## src/rtl/mem_arb_pkg.sv

```systemverilog
// Shared types and defaults for the IF/MEM memory port arbiter.
package mem_arb_pkg;

  localparam int unsigned DefAddrW       = 32;
  localparam int unsigned DefDataW       = 32;
  localparam int unsigned DefWaitStates  = 1;
  localparam int unsigned DefStarveLimit = 4;

  typedef enum logic [1:0] {
    IDLE,
    ACCESS,
    RESP
  } arb_state_e;

  typedef enum logic {
    GNT_IF,
    GNT_DM
  } gnt_e;

  // Width of a counter that must hold 0..max_val; never narrower than one bit.
  function automatic int unsigned cnt_width(input int unsigned max_val);
    return (max_val > 0) ? $clog2(max_val + 1) : 1;
  endfunction

endpackage

```

## src/rtl/mem_arb_pick.sv

```systemverilog
// Grant selection for the memory port arbiter: data has priority over fetch.
// With MEM_ARB_FAIRNESS_EN defined, a starved fetch overrides that priority.
module mem_arb_pick
  import mem_arb_pkg::*;
(
  input  logic if_req,
  input  logic dm_req,
`ifdef MEM_ARB_FAIRNESS_EN
  input  logic starved,
`endif
  output gnt_e gnt
);

  // Pick the winner among the pending requests.
  always_comb begin
    gnt = dm_req ? GNT_DM : GNT_IF;
`ifdef MEM_ARB_FAIRNESS_EN
    if (if_req && dm_req && starved) begin
      gnt = GNT_IF;
    end
`endif
  end

endmodule

```

## src/rtl/mem_port_arbiter.sv

```systemverilog
// Single-port memory arbiter between instruction fetch and the memory stage.
// One access at a time, WAIT_STATES extra access cycles, registered rdata and
// one-cycle valid pulses. Optional fetch anti-starvation: MEM_ARB_FAIRNESS_EN.
module mem_port_arbiter
  import mem_arb_pkg::*;
#(
  parameter int unsigned ADDR_W       = DefAddrW,
  parameter int unsigned DATA_W       = DefDataW,
  parameter int unsigned WAIT_STATES  = DefWaitStates,
  parameter int unsigned STARVE_LIMIT = DefStarveLimit
) (
  input  logic              clk,
  input  logic              rst_n,
  input  logic              if_req,
  input  logic [ADDR_W-1:0] if_addr,
  output logic [DATA_W-1:0] if_rdata,
  output logic              if_valid,
  input  logic              dm_req,
  input  logic              dm_we,
  input  logic [ADDR_W-1:0] dm_addr,
  input  logic [DATA_W-1:0] dm_wdata,
  output logic [DATA_W-1:0] dm_rdata,
  output logic              dm_valid,
  output logic              stall_if,
  output logic              stall_mem,
  output logic [ADDR_W-1:0] mem_addr,
  output logic [DATA_W-1:0] mem_wdata,
  output logic              mem_MR,
  output logic              mem_MW,
  input  logic [DATA_W-1:0] mem_rdata
);

  localparam int unsigned CntW = cnt_width(WAIT_STATES);

  arb_state_e        state_q, state_d;
  gnt_e              gnt_q, gnt_d, pick_gnt;
  logic              we_q, we_d;
  logic [ADDR_W-1:0] addr_q, addr_d;
  logic [DATA_W-1:0] wdata_q, wdata_d;
  logic [CntW-1:0]   cnt_q, cnt_d;
  logic [DATA_W-1:0] if_rdata_q, if_rdata_d;
  logic [DATA_W-1:0] dm_rdata_q, dm_rdata_d;
  logic              if_valid_q, if_valid_d;
  logic              dm_valid_q, dm_valid_d;

`ifdef MEM_ARB_FAIRNESS_EN
  localparam int unsigned StreakW = cnt_width(STARVE_LIMIT);

  logic [StreakW-1:0] streak_q, streak_d;
  logic               starved;

  assign starved = (streak_q == StreakW'(STARVE_LIMIT));
`endif

  mem_arb_pick u_pick (
    .if_req  (if_req),
    .dm_req  (dm_req),
`ifdef MEM_ARB_FAIRNESS_EN
    .starved (starved),
`endif
    .gnt     (pick_gnt)
  );

  // Next-state logic: grant in IDLE, count wait states in ACCESS, pulse in RESP.
  always_comb begin
    state_d    = state_q;
    gnt_d      = gnt_q;
    we_d       = we_q;
    addr_d     = addr_q;
    wdata_d    = wdata_q;
    cnt_d      = cnt_q;
    if_rdata_d = if_rdata_q;
    dm_rdata_d = dm_rdata_q;
    if_valid_d = 1'b0;
    dm_valid_d = 1'b0;
`ifdef MEM_ARB_FAIRNESS_EN
    streak_d   = streak_q;
`endif
    unique case (state_q)
      IDLE: begin
        if (if_req || dm_req) begin
          gnt_d   = pick_gnt;
          wdata_d = dm_wdata;
          cnt_d   = CntW'(WAIT_STATES);
          state_d = ACCESS;
          if (pick_gnt == GNT_DM) begin
            addr_d = dm_addr;
            we_d   = dm_we;
          end else begin
            addr_d = if_addr;
            we_d   = 1'b0;
          end
`ifdef MEM_ARB_FAIRNESS_EN
          // Count data grants that bypassed a waiting fetch; saturate, never wrap.
          if (pick_gnt == GNT_IF || !if_req) begin
            streak_d = '0;
          end else if (streak_q != '1) begin
            streak_d = streak_q + StreakW'(1);
          end
`endif
        end
      end
      ACCESS: begin
        if (cnt_q == '0) begin
          state_d = RESP;
          if (gnt_q == GNT_IF) begin
            if_valid_d = 1'b1;
            if (!we_q) if_rdata_d = mem_rdata;
          end else begin
            dm_valid_d = 1'b1;
            if (!we_q) dm_rdata_d = mem_rdata;
          end
        end else begin
          cnt_d = cnt_q - CntW'(1);
        end
      end
      RESP: begin
        state_d = IDLE;
      end
      default: begin
        state_d = IDLE;
      end
    endcase
  end

  // State and datapath registers; reset discards any in-flight access.
  always_ff @(posedge clk) begin
    if (!rst_n) begin
      state_q    <= IDLE;
      gnt_q      <= GNT_IF;
      we_q       <= 1'b0;
      addr_q     <= '0;
      wdata_q    <= '0;
      cnt_q      <= '0;
      if_rdata_q <= '0;
      dm_rdata_q <= '0;
      if_valid_q <= 1'b0;
      dm_valid_q <= 1'b0;
`ifdef MEM_ARB_FAIRNESS_EN
      streak_q   <= '0;
`endif
    end else begin
      state_q    <= state_d;
      gnt_q      <= gnt_d;
      we_q       <= we_d;
      addr_q     <= addr_d;
      wdata_q    <= wdata_d;
      cnt_q      <= cnt_d;
      if_rdata_q <= if_rdata_d;
      dm_rdata_q <= dm_rdata_d;
      if_valid_q <= if_valid_d;
      dm_valid_q <= dm_valid_d;
`ifdef MEM_ARB_FAIRNESS_EN
      streak_q   <= streak_d;
`endif
    end
  end

  // Memory strobes: MR spans the whole read access, MW only on its last cycle.
  always_comb begin
    mem_addr  = addr_q;
    mem_wdata = wdata_q;
    mem_MR    = (state_q == ACCESS) && !we_q;
    mem_MW    = (state_q == ACCESS) && we_q && (cnt_q == '0);
  end

  assign if_rdata  = if_rdata_q;
  assign dm_rdata  = dm_rdata_q;
  assign if_valid  = if_valid_q;
  assign dm_valid  = dm_valid_q;
  assign stall_if  = if_req & ~if_valid_q;
  assign stall_mem = dm_req & ~dm_valid_q;

endmodule

```

## config.mk

```make
export PLATFORM = ihp-sg13g2
export DESIGN_NAME = mem_port_arbiter
export DESIGN_NICKNAME = d
export VERILOG_FILES = /design/src/rtl/mem_arb_pkg.sv /design/src/rtl/mem_arb_pick.sv /design/src/rtl/mem_port_arbiter.sv
export SDC_FILE = /design/constraint.sdc
export NUM_CORES = 1
export LEC_CHECK = 0
export ABC_CLOCK_PERIOD_IN_PS = 3500
export BUFFER_PORTS_ARGS = -buffer_cell sg13g2_buf_2
export CAP_MARGIN = 20
export CORE_MARGIN = 20
export CORE_UTILIZATION = 48
export CTS_CLUSTER_DIAMETER = 40
export CTS_CLUSTER_SIZE = 6
export DETAILED_ROUTE_END_ITERATION = 7
export PLACE_DENSITY = 0.74
export RECOVER_POWER = 50
export SETUP_SLACK_MARGIN = 0.2
export SLEW_MARGIN = 15
export SYNTH_ARGS = -nofsm -noshare
export SYNTH_HDL_FRONTEND = slang
export SYNTH_HIERARCHICAL = 1
export SYNTH_SLANG_ARGS = --single-unit
export TNS_END_PERCENT = 100
```

## constraint.sdc

```tcl
create_clock -name clk -period 3.5 [get_ports clk]
set_input_delay 1.05 -clock clk [delete_from_list [all_inputs] [get_ports clk]]
set_output_delay 1.05 -clock clk [all_outputs]
set_load 0.01 [all_outputs]
```

==> impl_metrics.csv, run 1 <==
group,metric,value,unit
timing,max_freq,419.2,MHz
placement,gp_congestion,0.6129,
die,rows,40,
critical_path,max_stage_delay,0.11,ns
timing,rsz0062_at_grt,"false",
min_path,holdCritPathClass,"reg2reg",
clock_tree,cts_buffer_depth,3,
run_status,outcome,"complete, but fails checks",
power_and_ir_drop,vdd_drop_max,2.030,mV
power_and_ir_drop,switchingPower,0.0008371,W
placement,placedCellCount,1029,
critical_path,reg2reg_depth,6,
finish,n_antenna_cell,0,
critical_path,worstSetupPathType,"in2out",
global_route,grt.total_usage,0.09705,
yosys,synth.top_cell.area_share,0.5622,
clock_tree,cts.clk_slew.worst_paths,0.02,ns
yosys,synthXorXnorAreaFrac,0,
yosys,syn_avg_cell_area,19.29,um^2
global_route,first_global_vias,6032,
critical_path,slowest_stage,"nor2b_1",
finish,final_core_util,0.7040,
die,core,23590,um^2
timing,setup_viol,0,
die,die_w,196.6,um
placement,dp_hpwl,22480,um
die,die-area,38630,um^2
routing,drc,0,
yosys,synth_most_common_cell,"dfrbpq_1",
critical_path,cp_cell_sequence,"buf_1 > nor2b_1 > buf_2",
clock_tree,cts_htree_levels,5,
global_route,grt-ovfl-total,0,
critical_path,crit_family,"buffers and inverters",
routing,ant_nets,0,
timing,hold_viol,0,
yosys,syn_area,11760,um^2
critical_path,r2r-start,"state_q[1]$_SDFFE_PN0P_",
yosys,synthTopCellsByArea,"dfrbpq_1 (56%), mux2_1 (14%), and2_1 (7.5%)",
yosys,synth_cells,610,
clock_tree,clk_latency,0.37,ns
routing,drt_iter0_drc,249,
yosys,synth_top_area_cell,"dfrbpq_1",
clock_tree,cts_resized,0,
critical_path,crit_buf_inv,2,
yosys,synth-simple-area-share,0.1646,
yosys,yosysUniqueCellTypes,21,
clock_tree,cts_inserted_buffers,49,
die,initial_utilization,0.4988,
power_and_ir_drop,pwr-share-clk,0.413,
clock_tree,cts_setup_buffers,0,
timing,hold-worst-slack,0.2848,ns
routing,routedWlPerCell,25.76,um
timing,finalCritPeriodShare,0.6816,
yosys,yosys-top-cells-count,"dfrbpq_1 (135), and2_1 (97), mux2_1 (94), a21oi_1 (67), nor3_1 (67)",
yosys,yosys-mux-area-fraction,0.1484,
timing,slew_violations,0,
clock_tree,postCtsHoldBufs,0,
critical_path,worst_ep_arrival_time,1.34,ns
routing,wirelength,27950,um
timing,fin_ws,1.114,ns
routing,routed_via_density,5.126,
critical_path,regToRegSetupSlack,1.52,ns
timing,setup_tns,0,ns
timing,tightest_slew,0.7462,ns
yosys,yosysWarnings,4,
power_and_ir_drop,power.density,279.4,nW/um^2
placement,port_buffers,266,
die,die_h,196.6,um
yosys,ys.flop_type,"dfrbpq_1",
yosys,ys_ff_latch,135,
finish,fin_nets,1213,
yosys,synth_compound_area_frac,0.07881,
finish,instances_no_fill,1085,
critical_path,cp-endpoint,"stall_mem",
critical_path,cp-startpoint,"dm_req",
yosys,synth-seq-area-share,0.5622,
timing,relSlewSlack,0.7024,
critical_path,critPathRequiredTime,2.45,ns
power_and_ir_drop,pwr-share-seq,0.491,
power_and_ir_drop,sw_frac_of_total,0.1804,
power_and_ir_drop,power_leakage,548.4,nW
timing,drv_fanout,1,
placement,pre_cts_ws,1.092,ns
global_route,grt_pass1_wl,42560,um
power_and_ir_drop,p_int,0.003802,W
routing,drt_first_pass_iters,4,
finish,area_growth,41.15,%
critical_path,start_kind,"input port",
clock_tree,root_buffer,"buf_8",
timing,fin_skew,0.007317,ns
clock_tree,cts_tree,"done",
global_route,antenna_found_initial,0,
global_route,grt_max_degree,17,
clock_tree,clock_sinks,135,
die,io_pins,267,
run,maxCapViolCount,0,
run_status,violations,"max-fanout violations",
power_and_ir_drop,pwr-share-comb,0.096,
critical_path,path_max_fanout,4,
critical_path,r2r_end,"if_rdata[12]$_SDFFE_PN0P_",
yosys,synth_comb_area_leader,"simple AND/OR/NAND/NOR gates",
routing,vias,5562,
critical_path,cp.depth,3,
timing,post-route-min-period,2.386,ns
critical_path,endpoint_kind,"output pin",
finish,drive_gt1_frac,0.2249,
die,tap_cells,0,
==> metrics by stage <==
step	cell area [um^2]	power, W
2_1_floorplan	12740	0.002552
3_3_place_gp	15210	0.002749
3_5_place_dp	15210	0.002753
4_1_cts	16760	0.004679
5_1_grt	16610	0.004797
6_report	16610	0.004640
==> layout make-up <==
class	count	area, um^2
Sequential cell	135	6613
Clock inverter	7	38.10
Inverter	2	10.89
Fill cell	1152	6982
Clock buffer	49	1504
Multi-Input combinational cell	410	4592
Timing Repair Buffer	347	2867
Tie cell	135	979.8
==> worst min path at each step <==
stage	startpoint	end	slack, ns	cells after the start
4_1_cts	mem_addr[23]$_SDFFE_PN0P_	mem_addr[23]$_SDFFE_PN0P_	0.29	2
6_report	mem_addr[23]$_SDFFE_PN0P_	mem_addr[23]$_SDFFE_PN0P_	0.28	2
5_1_grt	mem_addr[23]$_SDFFE_PN0P_	mem_addr[23]$_SDFFE_PN0P_	0.30	2
3_3_place_gp	mem_addr[21]$_SDFFE_PN0P_	mem_addr[21]$_SDFFE_PN0P_	0.28	2
2_1_floorplan	gnt_q$_SDFFE_PN0P_	if_valid$_SDFF_PP0_	0.27	1
3_5_place_dp	mem_addr[23]$_SDFFE_PN0P_	mem_addr[23]$_SDFFE_PN0P_	0.28	2
==> per-layer routing <==
layer   up-vias  track usage  wire length (um)
Metal4        0            0               574
Metal5        -            0                 0
Metal3       83       0.1580             12700
Metal1     3042            -                 -
Metal2     2437       0.2390             14680
==> kinds of logic after synthesis <==
logic type | after synthesis
simple gates | 212
flops | 135
compound gates | 102
mux | 96
buf+inv | 64
other cells | 1
==> worst reg2reg max path: stages (launching register included) <==
cell and delay (ns):
dfrbpq_1 0.19, nand2b_1 0.14, nor4_1 0.60, buf_1 0.33, buf_1 0.20, buf_1 0.22
mux2_1 0.20
==> power by group through the flow <==
stage | combinational (W) | sequential, W | clock, W
after floorplan | 0.000245 | 0.00231 | 0
after global placement | 0.000457 | 0.00229 | 0
after detailed placement | 0.000458 | 0.00230 | 0
after CTS | 0.000461 | 0.00228 | 0.00194
after global routing | 0.000494 | 0.00229 | 0.00202
final | 0.000447 | 0.00228 | 0.00192
==> placed cells by master (no fill, tap or decap) <==
cell type	count
buf_2	192
nand2b_1	1
tiehi	135
or2_2	1
nand4_1	1
o21ai_1	34
or2_1	1
buf_16	16
and2_1	97
inv_1	9
buf_8	33
nor2_1	5
dfrbpq_1	135
a21oi_1	67
mux2_2	2
nand3_1	34
nor4_1	1
nor2b_1	4
nor3_1	67
buf_1	155
a22oi_1	1
mux2_1	94
==> state kept, by name, indices dropped and copies added (netlist names) <==
name,count
mem_addr,32
if_valid,1
dm_valid,1
mem_wdata,32
state_q,2
if_rdata,32
gnt_q,1
we_q,1
cnt_q,1
dm_rdata,32
Power figures use the tool's default switching activity.
==> inputs of run 2 (changes only) <==
- ABC_CLOCK_PERIOD_IN_PS: 3500 -> 2000
- CORE_UTILIZATION: 48 -> 46
- PLACE_DENSITY: 0.74 -> 0.75
- clock period: 3.5 -> 2 ns (I/O delays scaled with it)
==> impl_metrics.csv, run 2 (synthesis gave the netlist of run 1 again) <==
group,metric,value,unit
clock_tree,cts_resized,0,
routing,wl_metal4,442,um
die,rows,41,
run_status,violations,"max-fanout violations",
critical_path,path_max_fanout,8,
routing,ant_nets,0,
run,maxCapViolCount,0,
clock_tree,cts_inserted_buffers,49,
finish,final_common_cell,"buf_2",
clock_tree,clock_sinks,135,
timing,relSlewSlack,0.6825,
critical_path,start_kind,"flip-flop",
finish,n_fill_cell,1272,
critical_path,critPathRequiredTime,2.25,ns
clock_tree,cts_buffer_depth,3,
die,core,24700,um^2
clock_tree,root_buffer,"buf_8",
finish,area_growth,42.01,%
finish,final_cell_mix,"buf_2 (194), buf_1 (166), dfrbpq_1 (135), tiehi (135), and2_1 (97)",
die,die_h,199.9,um
clock_tree,cts_htree_levels,5,
global_route,grt_max_degree,17,
finish,final_core_util,0.6765,
clock_tree,cts.clk_slew.worst_paths,0.03,ns
timing,slew_violations,0,
placement,port_buffers,266,
timing,max_freq,625.0,MHz
global_route,grt-ovfl-total,0,
routing,vias,5563,
power_and_ir_drop,power_leakage,601.0,nW
critical_path,regToRegSetupSlack,0.40,ns
routing,drc,0,
timing,setup_viol,0,
power_and_ir_drop,vdd_drop_max,6.138,mV
finish,n_antenna_cell,0,
die,initial_utilization,0.4763,
timing,rsz0062_at_grt,"false",
run_status,outcome,"complete, but fails checks",
timing,tightest_slew,0.7962,ns
global_route,grt.total_usage,0.09655,
timing,setup_tns,0,ns
critical_path,worst_ep_arrival_time,1.85,ns
die,die-area,39970,um^2
finish,drive_gt1_frac,0.2240,
routing,metal2Wirelength,14860,um
die,io_pins,267,
global_route,antenna_found_initial,0,
routing,routedWlPerCell,26.19,um
routing,drt_iter0_drc,212,
die,tap_cells,0,
placement,gp_congestion,0.6374,
placement,dp_hpwl,23040,um
die,die_w,199.9,um
timing,drv_fanout,1,
finish,fin_nets,1226,
routing,drt_first_pass_iters,5,
critical_path,endpoint_kind,"flip-flop",
global_route,grt_pass1_wl,42880,um
routing,routed_via_density,5.066,
timing,hold_viol,0,
timing,fin_skew,0.004337,ns
critical_path,slowest_stage,"nor4_1",
global_route,first_global_vias,6032,
timing,post-route-min-period,1.600,ns
power_and_ir_drop,power.density,486.6,nW/um^2
critical_path,max_stage_delay,0.62,ns
clock_tree,clk_latency,0.37,ns
routing,wl_metal3,13460,um
clock_tree,postCtsHoldBufs,0,
critical_path,cp_cell_sequence,"nand2b_2 > nor4_1 > buf_2 > mux2_2",
critical_path,worstSetupPathType,"reg2reg",
clock_tree,cts_setup_buffers,0,
min_path,holdCritPathClass,"reg2reg",
timing,finalCritPeriodShare,0.8001,
clock_tree,cts_tree,"done",
routing,wirelength,28760,um
[run 2: metrics by stage]
stage                     cell area, um^2  cells  worst slack [ns]  hold WS [ns]  power (W)
after floorplan                     12740    744            0.5879        0.2736   0.004467
after global placement              15330   1042            0.4017        0.2835   0.004821
after detailed placement            15330   1042            0.3769        0.2833   0.004833
after CTS                           16870   1098            0.4654        0.2901   0.008211
after global routing                16710   1098            0.2111        0.3025   0.008411
final                               16710   1098            0.3999        0.2883   0.008129
[run 2: cell type report]
| type | count | area [um^2] | area share |
|---|---|---|---|
| sequential | 135 | 6613 | 0.3959 |
| multi-input combinational | 410 | 4596 | 0.2751 |
| timing repair buffer | 360 | 2965 | 0.1775 |
| clock buffer | 49 | 1504 | 0.09003 |
| tie | 135 | 979.8 | 0.05864 |
| clock inverter | 7 | 38.10 | 0.002281 |
| inverter | 2 | 10.89 | 0.0006516 |
[run 2: metal layers]
metal	vias to the layer above	track usage	part of all wire
Metal5	-	0	0
Metal3	69	0.1606	0.47
Metal1	3071	-	-
Metal2	2423	0.2316	0.52
Metal4	0	0.001679	0.015
[run 2: worst max-delay path, delay by kind of cell, from the launching register on]
family / cells / cell delay (ns)
simple gates: 2 / 0.76
buf+inv: 1 / 0.32
mux: 1 / 0.21
flops: 1 / 0.19
[run 2: power by group]
| part | internal (W) | switching (W) |
|---|---|---|
| clock network | 0.00238 | 0.000972 |
| registers | 0.00392 | 0.0000687 |
| logic | 0.000364 | 0.000430 |
| total | 0.00666 | 0.00147 |
[run 2: final timing paths]
kind                            depth (start not counted)                   endpoint                      start
worst max-delay path                                    4   if_rdata[0]$_SDFFE_PN0P_    state_q[1]$_SDFFE_PN0P_
worst min-delay path                                    2  mem_addr[15]$_SDFFE_PN0P_  mem_addr[15]$_SDFFE_PN0P_
worst max register to register                          4   if_rdata[0]$_SDFFE_PN0P_    state_q[1]$_SDFFE_PN0P_
worst min register to register                          2  mem_addr[15]$_SDFFE_PN0P_  mem_addr[15]$_SDFFE_PN0P_
